<file path="config.mk">
export PLATFORM = asap7
export DESIGN_NAME = vec_mem_unit
export DESIGN_NICKNAME = d
export VERILOG_FILES = /design/src/rtl/cvp14_pkg.sv /design/src/rtl/vmu_addr_gen.sv /design/src/rtl/vec_mem_unit.sv
export SDC_FILE = /design/constraint.sdc
export NUM_CORES = 1
export LEC_CHECK = 0
export BUFFER_PORTS_ARGS = -buffer_cell BUFx4_ASAP7_75t_R
export CORE_MARGIN = 1
export CORE_UTILIZATION = 53
export CORNER = BC
export DETAILED_ROUTE_END_ITERATION = 12
export PLACE_DENSITY = 0.82
export RECOVER_POWER = 25
export SKIP_LAST_GASP = 1
export SLEW_MARGIN = 15
export SYNTH_ARGS = -nofsm -noshare
export SYNTH_HDL_FRONTEND = slang
export SYNTH_SLANG_ARGS = --single-unit
</file>
<file path="constraint.sdc">
# times in ps, capacitances in fF
create_clock -name Clk1 -period 495 [get_ports Clk1]
set_input_delay 24.75 -clock Clk1 [delete_from_list [all_inputs] [get_ports Clk1]]
set_output_delay 24.75 -clock Clk1 [all_outputs]
set_load 10 [all_outputs]
</file>
<file path="src/rtl/cvp14_pkg.sv">
// cvp14_pkg: constants shared by the CVP14 vector datapath blocks.
// Holds opcode values, default vector geometry, memory-op encoding and the
// state enumeration of vec_mem_unit.
package cvp14_pkg;

    // Control-FSM opcodes handled by vec_mem_unit
    localparam logic [3:0] VLD = 4'b0100;
    localparam logic [3:0] VST = 4'b0101;

    // Default vector geometry
    localparam int ELEM_W_DEF   = 16;
    localparam int NUM_ELEM_DEF = 16;

    // Memory operation encoding on the op input
    localparam logic OP_LOAD  = 1'b0;
    localparam logic OP_STORE = 1'b1;

    // vec_mem_unit sequencer states
    typedef enum logic [2:0] {
        ST_IDLE  = 3'd0,
        ST_LOAD  = 3'd1,
        ST_DRAIN = 3'd2,
        ST_STORE = 3'd3,
        ST_FIN   = 3'd4
    } vmuState_t;

    // 16-bit address step; the carry out is dropped so addresses wrap
    function automatic logic [15:0] addrStep(input logic [15:0] addr, input logic [15:0] step);
        return addr + step;
    endfunction

endpackage

</file>
<file path="src/rtl/vmu_addr_gen.sv">
// vmu_addr_gen: element address and element counter for vec_mem_unit.
// Element 0 is issued by the parent straight from base_addr; this block
// keeps the address of the next element (base + k*stride, built by
// accumulation) and flags when all NUM_ELEM elements have been issued.
module vmu_addr_gen
    import cvp14_pkg::*;
#(
    parameter int NUM_ELEM = NUM_ELEM_DEF
) (
    input  logic        Clk1,
    input  logic        Reset,
    input  logic        load,
    input  logic        advance,
    input  logic [15:0] baseAddr,
    input  logic [15:0] stride,
    output logic [15:0] nextAddr,
    output logic        allIssued
);

    localparam int CNT_W = $clog2(NUM_ELEM) + 1;

    logic [15:0]      nextAddr_r;
    logic [15:0]      stride_r;
    logic [CNT_W-1:0] elemCnt_r;

    // Accumulate the address and count issued elements; load primes element 1.
    always_ff @(posedge Clk1) begin
        if (Reset) begin
            nextAddr_r <= 16'h0000;
            stride_r   <= 16'h0000;
            elemCnt_r  <= {CNT_W{1'b0}};
        end else if (load) begin
            nextAddr_r <= addrStep(baseAddr, stride);
            stride_r   <= stride;
            elemCnt_r  <= CNT_W'(1);
        end else if (advance) begin
            nextAddr_r <= addrStep(nextAddr_r, stride_r);
            stride_r   <= stride_r;
            elemCnt_r  <= elemCnt_r + CNT_W'(1);
        end else begin
            nextAddr_r <= nextAddr_r;
            stride_r   <= stride_r;
            elemCnt_r  <= elemCnt_r;
        end
    end

    assign nextAddr  = nextAddr_r;
    assign allIssued = (elemCnt_r == CNT_W'(NUM_ELEM));

endmodule

</file>
<file path="src/rtl/vec_mem_unit.sv">
// vec_mem_unit: VLD/VST sequencer between the vector register file and the
// 16-bit memory bus. A load issues NUM_ELEM reads, collects the words in a
// shadow buffer and writes the whole vector to vec_out with a one-cycle
// vec_wr strobe; a store latches a vector and streams it out as NUM_ELEM
// writes. Optional macro VMU_STRIDE_EN adds a stride input (default step 1).
module vec_mem_unit
    import cvp14_pkg::*;
#(
    parameter int NUM_ELEM = NUM_ELEM_DEF,
    parameter int ELEM_W   = ELEM_W_DEF
) (
    input  logic                       Clk1,
    input  logic                       Reset,
    input  logic                       start,
    input  logic                       op,
    input  logic [15:0]                base_addr,
`ifdef VMU_STRIDE_EN
    input  logic [15:0]                stride,
`endif
    input  logic [NUM_ELEM*ELEM_W-1:0] vec_in,
    input  logic [ELEM_W-1:0]          mem_din,
    output logic [15:0]                mem_addr,
    output logic                       mem_rd,
    output logic                       mem_wr,
    output logic [ELEM_W-1:0]          mem_dout,
    output logic [NUM_ELEM*ELEM_W-1:0] vec_out,
    output logic                       vec_wr,
    output logic                       busy,
    output logic                       done
);

    localparam int VEC_W = NUM_ELEM * ELEM_W;

    vmuState_t        state_r;
    vmuState_t        stateNext_s;
    logic             accept_s;
    logic             issue_s;
    logic             memRdNext_s;
    logic             memWrNext_s;
    logic             doneNext_s;
    logic             vecWrNext_s;
    logic             allIssued_s;
    logic [15:0]      nextAddr_s;
    logic [15:0]      stride_s;
    logic [VEC_W-1:0] loadVec_s;

    logic [15:0]       memAddr_r;
    logic              memRd_r;
    logic              memWr_r;
    logic [ELEM_W-1:0] memDout_r;
    logic [VEC_W-1:0]  vecOut_r;
    logic              vecWr_r;
    logic              busy_r;
    logic              done_r;
    logic              rdDataValid_r;
    logic [VEC_W-1:0]  dataBuf_r;

`ifdef VMU_STRIDE_EN
    assign stride_s = stride;
`else
    assign stride_s = 16'd1;
`endif

    // Read data arrives in element order, so shifting in at the top leaves
    // element 0 at the bottom once all NUM_ELEM words have been taken.
    assign loadVec_s = {mem_din, dataBuf_r[VEC_W-1:ELEM_W]};

    vmu_addr_gen #(
        .NUM_ELEM (NUM_ELEM)
    ) uAddrGen (
        .Clk1      (Clk1),
        .Reset     (Reset),
        .load      (accept_s),
        .advance   (issue_s),
        .baseAddr  (base_addr),
        .stride    (stride_s),
        .nextAddr  (nextAddr_s),
        .allIssued (allIssued_s)
    );

    // State register.
    always_ff @(posedge Clk1) begin
        if (Reset) begin
            state_r <= ST_IDLE;
        end else begin
            state_r <= stateNext_s;
        end
    end

    // Next state and next values of the registered strobes.
    // FIN is the store done cycle; it takes a new start like IDLE so a
    // request can be accepted on the edge that ends the done pulse.
    always_comb begin
        stateNext_s = state_r;
        accept_s    = 1'b0;
        issue_s     = 1'b0;
        memRdNext_s = 1'b0;
        memWrNext_s = 1'b0;
        doneNext_s  = 1'b0;
        vecWrNext_s = 1'b0;
        case (state_r)
            ST_IDLE, ST_FIN: begin
                if (start) begin
                    accept_s = 1'b1;
                    if (op == OP_STORE) begin
                        stateNext_s = ST_STORE;
                        memWrNext_s = 1'b1;
                    end else begin
                        stateNext_s = ST_LOAD;
                        memRdNext_s = 1'b1;
                    end
                end else begin
                    stateNext_s = ST_IDLE;
                end
            end
            ST_LOAD: begin
                if (!allIssued_s) begin
                    memRdNext_s = 1'b1;
                    issue_s     = 1'b1;
                end else begin
                    stateNext_s = ST_DRAIN;
                end
            end
            ST_DRAIN: begin
                stateNext_s = ST_IDLE;
                vecWrNext_s = 1'b1;
                doneNext_s  = 1'b1;
            end
            ST_STORE: begin
                if (!allIssued_s) begin
                    memWrNext_s = 1'b1;
                    issue_s     = 1'b1;
                end else begin
                    stateNext_s = ST_FIN;
                    doneNext_s  = 1'b1;
                end
            end
            default: begin
                stateNext_s = ST_IDLE;
            end
        endcase
    end

    // Registered bus strobes, address, write data and status outputs.
    always_ff @(posedge Clk1) begin
        if (Reset) begin
            memAddr_r     <= 16'h0000;
            memRd_r       <= 1'b0;
            memWr_r       <= 1'b0;
            memDout_r     <= {ELEM_W{1'b0}};
            vecWr_r       <= 1'b0;
            busy_r        <= 1'b0;
            done_r        <= 1'b0;
            rdDataValid_r <= 1'b0;
        end else begin
            memRd_r       <= memRdNext_s;
            memWr_r       <= memWrNext_s;
            vecWr_r       <= vecWrNext_s;
            done_r        <= doneNext_s;
            busy_r        <= (stateNext_s != ST_IDLE);
            rdDataValid_r <= memRd_r;
            if (accept_s) begin
                memAddr_r <= base_addr;
            end else if (issue_s) begin
                memAddr_r <= nextAddr_s;
            end else begin
                memAddr_r <= memAddr_r;
            end
            if (accept_s && memWrNext_s) begin
                memDout_r <= vec_in[ELEM_W-1:0];
            end else if (issue_s && memWrNext_s) begin
                memDout_r <= dataBuf_r[ELEM_W-1:0];
            end else begin
                memDout_r <= memDout_r;
            end
        end
    end

    // Shared shadow buffer: store source shifted out, or load data shifted in.
    always_ff @(posedge Clk1) begin
        if (Reset) begin
            dataBuf_r <= {VEC_W{1'b0}};
        end else if (accept_s && memWrNext_s) begin
            dataBuf_r <= {{ELEM_W{1'b0}}, vec_in[VEC_W-1:ELEM_W]};
        end else if (issue_s && memWrNext_s) begin
            dataBuf_r <= {{ELEM_W{1'b0}}, dataBuf_r[VEC_W-1:ELEM_W]};
        end else if (rdDataValid_r) begin
            dataBuf_r <= loadVec_s;
        end else begin
            dataBuf_r <= dataBuf_r;
        end
    end

    // vec_out changes only when a complete load vector is written out.
    always_ff @(posedge Clk1) begin
        if (Reset) begin
            vecOut_r <= {VEC_W{1'b0}};
        end else if (vecWrNext_s) begin
            vecOut_r <= loadVec_s;
        end else begin
            vecOut_r <= vecOut_r;
        end
    end

    assign mem_addr = memAddr_r;
    assign mem_rd   = memRd_r;
    assign mem_wr   = memWr_r;
    assign mem_dout = memDout_r;
    assign vec_out  = vecOut_r;
    assign vec_wr   = vecWr_r;
    assign busy     = busy_r;
    assign done     = done_r;

endmodule
</file>
==> run summary, run 1 <==
## Critical path
• **largest fanout of any net on the critical path** 120
• **most common cell type on the critical path** BUFx2_ASAP7_75t_R
• **Crit path arrival time** 476 ps
• **ordered list of cells on the worst path** BUFx2 > BUFx2 > BUFx2 > BUFx8 > INVx1 > BUFx6f > OA211x2
• **category of the worst setup path capture point** flip-flop
• **delay of the slowest critical-path stage** 203 ps
• **critical path class** input port to flip-flop
• **crit path launch type** input port
• **Req. time, crit path** 566 ps
• **highest-delay cell along the critical path** INVx1_ASAP7_75t_R

## STA
• **Layout Skew** 11.2 ps
• **final number of hold-violating endpoints** 0
• **final number of max-transition violations** 121
• **post-route setup slack** 89.9 ps
• **slew at the pin with the worst max-slew slack** 556 ps
• **RSZ-0062 raised after global routing** no
• **total setup violations reported at the end of the flow** 0
• **final worst-path cycle share** 0.818
• **worst rel slew slack** -0.737
• **worst hold slack after final layout** 2.28 ps
• **post-route setup TNS** 0 ps
• **post-route minimum period** 405 ps
• **Peak Freq** 2.47 GHz

## Cells and area
• **post-layout net count** 3,992
• **Area Growth Syn to Fin** 26.3%
• **most common library cell in the layout ignoring fill and taps** BUFx2_ASAP7_75t_R
• **number of standard cells in the layout, taps in and fillers out** 3,965
• **Layout Utilization** 0.679
• **count of antenna diodes in the layout** 0
• **post-route cell area** 480 um2
• **most used cells in the layout excluding fill and tap cells** BUFx2_ASAP7_75t_R (837), DFFHQNx1_ASAP7_75t_R (575), OA211x2_ASAP7_75t_R (553)
• **share of post-route cells with drive strength above 1** 0.518
• **number of filler cells placed in the layout** 2,966

## Drt
• **1st-pass router iterations** 7
• **routed vias/inst** 7.79
• **vias after detailed routing** 30,900
• **starting DRC count in detailed routing** 949
• **total DRC errors in the routed layout** 0
• **Routed Antenna Nets** 0
• **length of routed M3 wiring** 5320 um
• **detailed-route wire length per cell** 2.77 um
• **wire length after detailed routing** 11,000 um
• **detailed-routed wire length on M4** 1550 um
• **M2 wire length** 3580 um

## Clock tree
• **Max Buffers Root-to-Sink** 3
• **maximum level of the CTS H-tree** 1
• **CTS tree** built
• **number of buffers created by CTS** 29
• **clock net sink count** 575
• **clock edge transition at the registers on the reported setup and hold paths** 20 ps
• **clock latency on the worst-skew pair** 82 ps
• **master cell of the clock root buffer** BUFx8_ASAP7_75t_R
• **# Post-CTS Setup Buffers** 0
• **CTS resizes** 0

## Global routing
• **wire length of the first global-routing pass** 16,300 um
• **grt total ovfl** 0
• **pin count of the biggest net entering global routing** 165
• **via count of the first global-routing pass** 28,434
• **overall routing resource usage** 0.153

## Synthesis
• **distinct cell type count after synthesis** 33
• **Seq/Total Area, Yosys** 0.441
• **post-synthesis async set-or-reset flop share** 0
• **total nets after synthesis** 2,969
• **Post-Syn Area per Cell** 0.142 um2
• **post-synth design cell area** 380 um2
• **#FFs+latches synth** 575
• **cells after synthesis** 2,677
• **most frequently used flop master after synthesis** DFFHQNx1_ASAP7_75t_R
• **number of warnings issued by yosys** 1

## Placed design
• **final HPWL from detailed placement** 7170 um
• **instance count after placement with tap cells included** 3,290
• **weighted congestion reported at the end of routability-driven placement** 0.590
• **Area after DPL** 428 um2
• **Port-buffer cells** 584
• **setup slack at placement** 187 ps

## Min path
• **min-delay worst type** input port to flip-flop

## Floorplan
• **vertical die dimension** 28.8 um
• **area of the die** 828 um2
• **Die X-Extent** 28.8 um
• **placeable core area** 707 um2
• **top-level port count** 585
• **initial cell density of the core** 0.537
• **row count** 98

## Status
• **result of the run** finished with violations
• **violated checks** capacitance limit, slew limit

## Pwr
• **PwrDens** 9290 nW/um2
• **total power consumption of the routed design** 4.46 mW
• **leakage power** 303 nW
• **peak supply drop** 6.01 mV

## Job
• **Maximum Capacitance Violations** 1

==> synth_stat cells (14+ instances only) <==
cell type / number / area (um2)
NOR2x1_ASAP7_75t_R: 24 / 2.10
XNOR2x2_ASAP7_75t_R: 14 / 2.25
AND2x2_ASAP7_75t_R: 17 / 1.49
AO21x1_ASAP7_75t_R: 29 / 2.54
BUFx12f_ASAP7_75t_R: 22 / 5.77
INVx1_ASAP7_75t_R: 315 / 13.8
DFFHQNx1_ASAP7_75t_R: 575 / 168
OA211x2_ASAP7_75t_R: 553 / 64.5
AOI211x1_ASAP7_75t_R: 251 / 43.9
NAND2x1_ASAP7_75t_R: 533 / 46.6
BUFx2_ASAP7_75t_R: 220 / 16.0
OR2x2_ASAP7_75t_R: 21 / 1.84
==> kinds of logic (layout without fill, tap and decap cells) <==
group	Yosys count	after routing	synth area share
AO/OA/AOI/OAI	869	869	0.304
XOR/XNOR	20	20	0.00844
buffers and inverters	566	1608	0.0959
flip-flops	575	575	0.441
AND/OR/NAND/NOR	647	647	0.151
==> report_power, final <==
part	total (mW)	switching [mW]	internal (mW)
clock network	1.27	0.625	0.643
registers	2.10	0.135	1.97
logic	1.09	0.589	0.501
total	4.46	1.35	3.11
==> area by class of cell <==
cell class,instances,area [um2],share of cell area
multi-input cells,1536,176,0.367
clock inverters,8,0.729,0.00152
well taps,246,7.17,0.0149
inverters,315,13.8,0.0287
flip-flops and latches,575,168,0.349
clock buffers,42,11.1,0.0230
repair buffers,1243,104,0.216
==> metal layers <==
metal	track usage	vias to the layer above	part of all wire
M7	0	-	0.00018
M6	0	4	0.00036
M5	0.0408	8	0.048
M4	0.0502	460	0.14
M3	0.312	2766	0.48
M2	0.342	16359	0.33
M1	-	11303	-
==> path summary, 6_finish.rpt <==
kind,start,to,slack [ps],depth (start not counted)
worst max register to register,state_r[1],dataBuf_r[62],108,7
worst max-delay path,Reset,vec_out[193],90,7
worst min register to register,mem_rd,rdDataValid_r,41,1
worst min-delay path,vec_in[64],dataBuf_r[48],2,6
==> flip-flops by register name, indices dropped and copies added, names as in the netlist <==
signal	flops
mem_dout	16
busy	1
uAddrGen.stride_r	1
rdDataValid_r	1
uAddrGen.nextAddr	16
dataBuf_r	256
vec_wr	1
uAddrGen.elemCnt_r	5
mem_rd	1
state_r	3
mem_wr	1
done	1
vec_out	256
mem_addr	16
==> what timing repair did <==
| item | in CTS | in global routing |
|---|---|---|
| setup endpoints to repair | 0 | 0 |
| hold buffers | 622 | 1 |
| hold endpoints to repair | 319 | 1 |
==> critical path, delay by kind of cell <==
kind | cells | cell delay, ps
buf+inv | 6 | 327
compound gates | 1 | 55
(Power assumes the default switching activity.)
==> run 2, diff against run 1 <==
--- a/config.mk
+++ b/config.mk
@@ -5,12 +5,13 @@
 export SDC_FILE = /design/constraint.sdc
 export NUM_CORES = 1
 export LEC_CHECK = 0
+export ABC_AREA = 1
 export BUFFER_PORTS_ARGS = -buffer_cell BUFx4_ASAP7_75t_R
 export CORE_MARGIN = 1
-export CORE_UTILIZATION = 53
+export CORE_UTILIZATION = 52
 export CORNER = BC
 export DETAILED_ROUTE_END_ITERATION = 12
-export PLACE_DENSITY = 0.82
+export PLACE_DENSITY = 0.83
 export RECOVER_POWER = 25
 export SKIP_LAST_GASP = 1
 export SLEW_MARGIN = 15
==> constraint.sdc (replaced) <==
# times in ps, capacitances in fF
create_clock -name Clk1 -period 330 [get_ports Clk1]
set_input_delay 16.5 -clock Clk1 [delete_from_list [all_inputs] [get_ports Clk1]]
set_output_delay 16.5 -clock Clk1 [all_outputs]
set_load 10 [all_outputs]
==> run summary, run 2 <==
## Status
• **result of the run** completed

## STA
• **slew at the pin with the worst max-slew slack** 235 ps
• **Layout Skew** 11.4 ps
• **post-route minimum period** 308 ps
• **RSZ-0062 raised after global routing** no
• **post-route setup slack** 21.6 ps
• **final worst-path cycle share** 0.935
• **total setup violations reported at the end of the flow** 0
• **worst rel slew slack** 0.266
• **worst hold slack after final layout** 3.04 ps
• **final number of hold-violating endpoints** 0
• **final number of max-transition violations** 0
• **post-route setup TNS** 0 ps
• **Peak Freq** 3.24 GHz

## Synthesis
• **cells after synthesis** 3,768
• **Post-synth top cells** INVx1_ASAP7_75t_R (832), DFFHQNx1_ASAP7_75t_R (575), NOR2x1_ASAP7_75t_R (566)
• **Synth top area share** 0.386
• **number of warnings issued by yosys** 1
• **library cell occupying the most area in the post-synthesis netlist** DFFHQNx1_ASAP7_75t_R
• **total nets after synthesis** 4,060
• **Post-Syn Area per Cell** 0.115 um2
• **most frequently used flop master after synthesis** DFFHQNx1_ASAP7_75t_R
• **cells taking the most area after synthesis** DFFHQNx1_ASAP7_75t_R (39%), NOR2x1_ASAP7_75t_R (11%), INVx1_ASAP7_75t_R (8.4%)
• **#FFs+latches synth** 575
• **Seq/Total Area, Yosys** 0.386
• **post-synth design cell area** 434 um2
• **distinct cell type count after synthesis** 29
• **most common cell in the synthesized netlist** INVx1_ASAP7_75t_R
• **post-synthesis async set-or-reset flop share** 0

## Floorplan
• **Die X-Extent** 30.9 um
• **top-level port count** 585
• **row count** 106
• **vertical die dimension** 30.9 um
• **placeable core area** 825 um2
• **initial cell density of the core** 0.526
• **area of the die** 954 um2

## Drt
• **wire length after detailed routing** 12,300 um
• **Routed Antenna Nets** 0
• **total DRC errors in the routed layout** 0
• **1st-pass router iterations** 5
• **routed vias/inst** 7.02
• **starting DRC count in detailed routing** 1,026
• **vias after detailed routing** 36,885
• **M2 wire length** 4020 um
• **detailed-route wire length per cell** 2.33 um
• **length of routed M3 wiring** 6180 um
• **detailed-routed wire length on M4** 1540 um

## Clock tree
• **clock latency on the worst-skew pair** 83 ps
• **CTS tree** built
• **maximum level of the CTS H-tree** 1
• **master cell of the clock root buffer** BUFx8_ASAP7_75t_R
• **number of buffers created by CTS** 29
• **clock edge transition at the registers on the reported setup and hold paths** 23 ps
• **Max Buffers Root-to-Sink** 3
• **clock net sink count** 575

## Pwr
• **peak supply drop** 6.98 mV
• **leakage power** 333 nW
• **PwrDens** 13,100 nW/um2
• **total power consumption of the routed design** 7.20 mW

## Cells and area
• **number of standard cells in the layout, taps in and fillers out** 5,252
• **post-layout net count** 5,256
• **share of post-route cells with drive strength above 1** 0.364
• **count of antenna diodes in the layout** 0
• **Layout Utilization** 0.669
• **most common library cell in the layout ignoring fill and taps** BUFx2_ASAP7_75t_R
• **most used cells in the layout excluding fill and tap cells** BUFx2_ASAP7_75t_R (981), INVx1_ASAP7_75t_R (831), DFFHQNx1_ASAP7_75t_R (574)
• **post-route cell area** 552 um2
• **Area Growth Syn to Fin** 27.2%

## Critical path
• **Req. time, crit path** 400 ps
• **critical path class** flip-flop to flip-flop
• **crit path launch type** flip-flop
• **category of the worst setup path capture point** flip-flop
• **Crit path arrival time** 379 ps
• **worst-case reg-to-reg path depth** 9
• **largest fanout of any net on the critical path** 32

## Placed design
• **final HPWL from detailed placement** 7830 um
• **instance count after placement with tap cells included** 4,432
• **Port-buffer cells** 584
• **weighted congestion reported at the end of routability-driven placement** 0.591
• **Area after DPL** 490 um2
• **setup slack at placement** 49.8 ps

## Job
• **Maximum Capacitance Violations** 0

## Global routing
• **wire length of the first global-routing pass** 18,600 um
• **pin count of the biggest net entering global routing** 79
• **overall routing resource usage** 0.150
• **grt total ovfl** 0
• **via count of the first global-routing pass** 34,335

## Min path
• **min-delay worst type** input port to flip-flop
• **Cells on Worst Hold Path** 8

## run 2: cell types whose count changed after synthesis, moves of 22 or more
cell / previous run / this run
AO21x1_ASAP7_75t_R: 29 / 322
OA211x2_ASAP7_75t_R: 553 / 259
NOR2x1_ASAP7_75t_R: 24 / 566
AOI21x1_ASAP7_75t_R: 11 / 273
BUFx12f_ASAP7_75t_R: 22 / 0
INVx1_ASAP7_75t_R: 315 / 832
OAI21x1_ASAP7_75t_R: 3 / 253
NAND2x1_ASAP7_75t_R: 533 / 306
AOI211x1_ASAP7_75t_R: 251 / 1
## run 2: cell type report
cell class | count | area, um2
clock buffers | 44 | 11.7
clock inverters | 9 | 0.802
fillers | 3510 | 273
inverters | 833 | 36.5
multi-input cells | 2085 | 209
flip-flops and latches | 575 | 168
well taps | 266 | 7.76
repair buffers | 1440 | 119
## run 2: worst paths after layout
path | startpoint | slack, ps | endpoint
worst max-delay path | state_r[1] | 22 | uAddrGen.nextAddr[15]
worst min-delay path | vec_in[187] | 3 | dataBuf_r[171]
worst max register to register | state_r[1] | 22 | uAddrGen.nextAddr[15]
worst min register to register | mem_dout[4] | 36 | mem_dout[4]
## run 2: report_power, final
group,internal (mW),switching (mW)
Sequential,2.95,0.118
Combinational,0.881,1.27
Clock,1.03,0.956
## run 2: critical path, stage by stage (launching register included)
cell                  delay, ps
DFFHQNx1_ASAP7_75t_R         56
AND3x1_ASAP7_75t_R           32
BUFx2_ASAP7_75t_R            54
INVx1_ASAP7_75t_R            21
NAND2x1_ASAP7_75t_R          17
INVx1_ASAP7_75t_R            30
BUFx3_ASAP7_75t_R            30
AO21x1_ASAP7_75t_R           21
AOI21x1_ASAP7_75t_R          10
BUFx2_ASAP7_75t_R            14
## run 2: kinds of logic after synthesis
kind of cell / share of synthesized area
XOR/XNOR: 0.00148
AND/OR/NAND/NOR: 0.189
AO/OA/AOI/OAI: 0.290
flip-flops: 0.386
buffers and inverters: 0.133
## run 2: per-layer routing
| layer | share of wire | global-route usage | vias to the layer above |
|---|---|---|---|
| M7 | 0 | 0 | - |
| M1 | - | - | 14080 |
| M6 | 0 | 0 | 0 |
| M2 | 0.33 | 0.326 | 19369 |
| M5 | 0.042 | 0.0388 | 4 |
| M4 | 0.13 | 0.0430 | 480 |
| M3 | 0.50 | 0.319 | 2952 |
## run 2: what timing repair did
action | in CTS | in global routing
resized for setup | 0 | 0
hold buffers | 767 | 0
hold endpoints to repair | 329 | 0
setup buffers | 0 | 0
==> run 3, diff against run 2 <==
--- a/config.mk
+++ b/config.mk
@@ -6,12 +6,12 @@
 export NUM_CORES = 1
 export LEC_CHECK = 0
 export ABC_AREA = 1
-export BUFFER_PORTS_ARGS = -buffer_cell BUFx4_ASAP7_75t_R
 export CORE_MARGIN = 1
-export CORE_UTILIZATION = 52
+export CORE_UTILIZATION = 53
 export CORNER = BC
 export DETAILED_ROUTE_END_ITERATION = 12
-export PLACE_DENSITY = 0.83
+export DONT_BUFFER_PORTS = 1
+export PLACE_DENSITY = 0.77
 export RECOVER_POWER = 25
 export SKIP_LAST_GASP = 1
 export SLEW_MARGIN = 15
==> run summary, run 3 (synthesized netlist as in run 2, its figures left out) <==
## STA
• **post-route minimum period** 331 ps
• **post-route setup slack** -1.01 ps
• **total setup violations reported at the end of the flow** 2
• **worst hold slack after final layout** 0.910 ps
• **final number of hold-violating endpoints** 0
• **Layout Skew** 11.4 ps
• **post-route setup TNS** -1.02 ps
• **worst rel slew slack** 0.140
• **slew at the pin with the worst max-slew slack** 275 ps
• **final worst-path cycle share** 1.00
• **Peak Freq** 3.02 GHz
• **final number of max-transition violations** 0

## Global routing
• **overall routing resource usage** 0.137
• **wire length of the first global-routing pass** 16,600 um
• **via count of the first global-routing pass** 30,837
• **grt total ovfl** 0
• **pin count of the biggest net entering global routing** 65

## Clock tree
• **number of buffers created by CTS** 31
• **Max Buffers Root-to-Sink** 3
• **CTS resizes** 0
• **CTS tree** built
• **maximum level of the CTS H-tree** 1
• **clock edge transition at the registers on the reported setup and hold paths** 17 ps
• **CTS Hold Buffers Added** 782
• **clock net sink count** 575
• **# Post-CTS Setup Buffers** 0
• **clock latency on the worst-skew pair** 84 ps
• **master cell of the clock root buffer** BUFx8_ASAP7_75t_R

## Critical path
• **Req. time, crit path** 397 ps
• **crit path launch type** flip-flop
• **category of the worst setup path capture point** flip-flop
• **delay of the slowest critical-path stage** 54 ps
• **highest-delay cell along the critical path** DFFHQNx1_ASAP7_75t_R
• **endpoint of the lowest-slack register-to-register path** dataBuf_r[224]
• **worst-case reg-to-reg path depth** 8
• **ordered list of cells on the worst path** NOR2x1 > OAI21x1 > OAI21x1 > INVx6 > NAND2x2 > BUFx6f > OAI21x1 > NOR2x1
• **critical path class** flip-flop to flip-flop
• **Crit path arrival time** 398 ps
• **reg2reg start** state_r[0]
• **register-to-register setup slack** -1 ps
• **most common cell type on the critical path** OAI21x1_ASAP7_75t_R
• **largest fanout of any net on the critical path** 51

## Pwr
• **cell internal pwr** 4.84 mW
• **total power consumption of the routed design** 7.21 mW
• **leakage power** 318 nW
• **clock group share of total power** 0.283
• **PwrDens** 13,500 nW/um2
• **proportion of power drawn by combinational gates** 0.291
• **Switching Share** 0.329
• **Reg power frac** 0.426
• **Net Sw Power** 2.37 mW
• **peak supply drop** 8.86 mV

## Drt
• **starting DRC count in detailed routing** 939
• **1st-pass router iterations** 6
• **routed vias/inst** 7.15
• **detailed-route wire length per cell** 2.33 um
• **vias after detailed routing** 36,666
• **Routed Antenna Nets** 0
• **wire length after detailed routing** 12,000 um
• **total DRC errors in the routed layout** 0

## Cells and area
• **share of post-route cells with drive strength above 1** 0.348
• **Area Growth Syn to Fin** 22.8%
• **most used cells in the layout excluding fill and tap cells** BUFx2_ASAP7_75t_R (1,235), INVx1_ASAP7_75t_R (832), DFFHQNx1_ASAP7_75t_R (574)
• **number of standard cells in the layout, taps in and fillers out** 5,129
• **post-layout net count** 5,136
• **post-route cell area** 533 um2
• **count of antenna diodes in the layout** 0
• **Layout Utilization** 0.658
• **most common library cell in the layout ignoring fill and taps** BUFx2_ASAP7_75t_R

## Min path
• **Cells on Worst Hold Path** 8
• **startpoint of the most critical hold path** vec_in[80]
• **min-delay worst type** input port to flip-flop
• **Min-Delay Endpoint** dataBuf_r[64]

## Placed design
• **instance count after placement with tap cells included** 3,847
• **final HPWL from detailed placement** 7280 um
• **weighted congestion reported at the end of routability-driven placement** 0.585
• **Area after DPL** 430 um2
• **setup slack at placement** 31.8 ps
• **Port-buffer cells** 0

## Floorplan
• **Die X-Extent** 30.6 um
• **top-level port count** 585
• **initial cell density of the core** 0.536
• **vertical die dimension** 30.6 um
• **area of the die** 937 um2
• **placeable core area** 810 um2
• **row count** 105

## Job
• **Maximum Capacitance Violations** 0

## Status
• **violated checks** setup timing
• **result of the run** finished with violations

-- run 3: area by class of cell --
cell class	count	area, um2
flip-flops and latches	575	168
well taps	263	7.67
clock inverters	6	0.919
repair buffers	1318	99.2
inverters	833	36.5
clock buffers	49	12.3
multi-input cells	2085	209
fillers	3355	277
-- run 3: worst max path at each step --
| stage | from | to | slack, ps |
|---|---|---|---|
| floorplan | state_r[1] | dataBuf_r[200] | 94 |
| global placement | state_r[0] | dataBuf_r[192] | 36 |
| detailed placement | state_r[0] | dataBuf_r[194] | 32 |
| CTS | state_r[0] | dataBuf_r[194] | 29 |
| global route | state_r[0] | dataBuf_r[224] | -0.06 |
| finish | state_r[0] | dataBuf_r[224] | -1 |
-- run 3: critical path, delay by kind of cell, from the launching register on --
family | cells | cell delay, ps
AND/OR/NAND/NOR | 3 | 88
flip-flops | 1 | 54
AO/OA/AOI/OAI | 3 | 59
buffers and inverters | 2 | 57
-- run 3: power by group through the flow --
stage,clock (mW),sequential (mW),combinational [mW]
6_report,2.04,3.07,2.10
5_1_grt,2.11,3.08,2.17
4_1_cts,2.04,3.07,1.92
3_5_place_dp,0,3.16,1.65
3_3_place_gp,0,3.16,1.65
2_1_floorplan,0,3.13,1.53
-- run 3: per-layer routing --
layer	track usage	wire length (um)	up-vias
M3	0.280	6010	3155
M6	0	6	0
M2	0.315	3970	19197
M5	0.0273	448	8
M1	-	-	13840
M4	0.0422	1540	466
M7	0	0	-
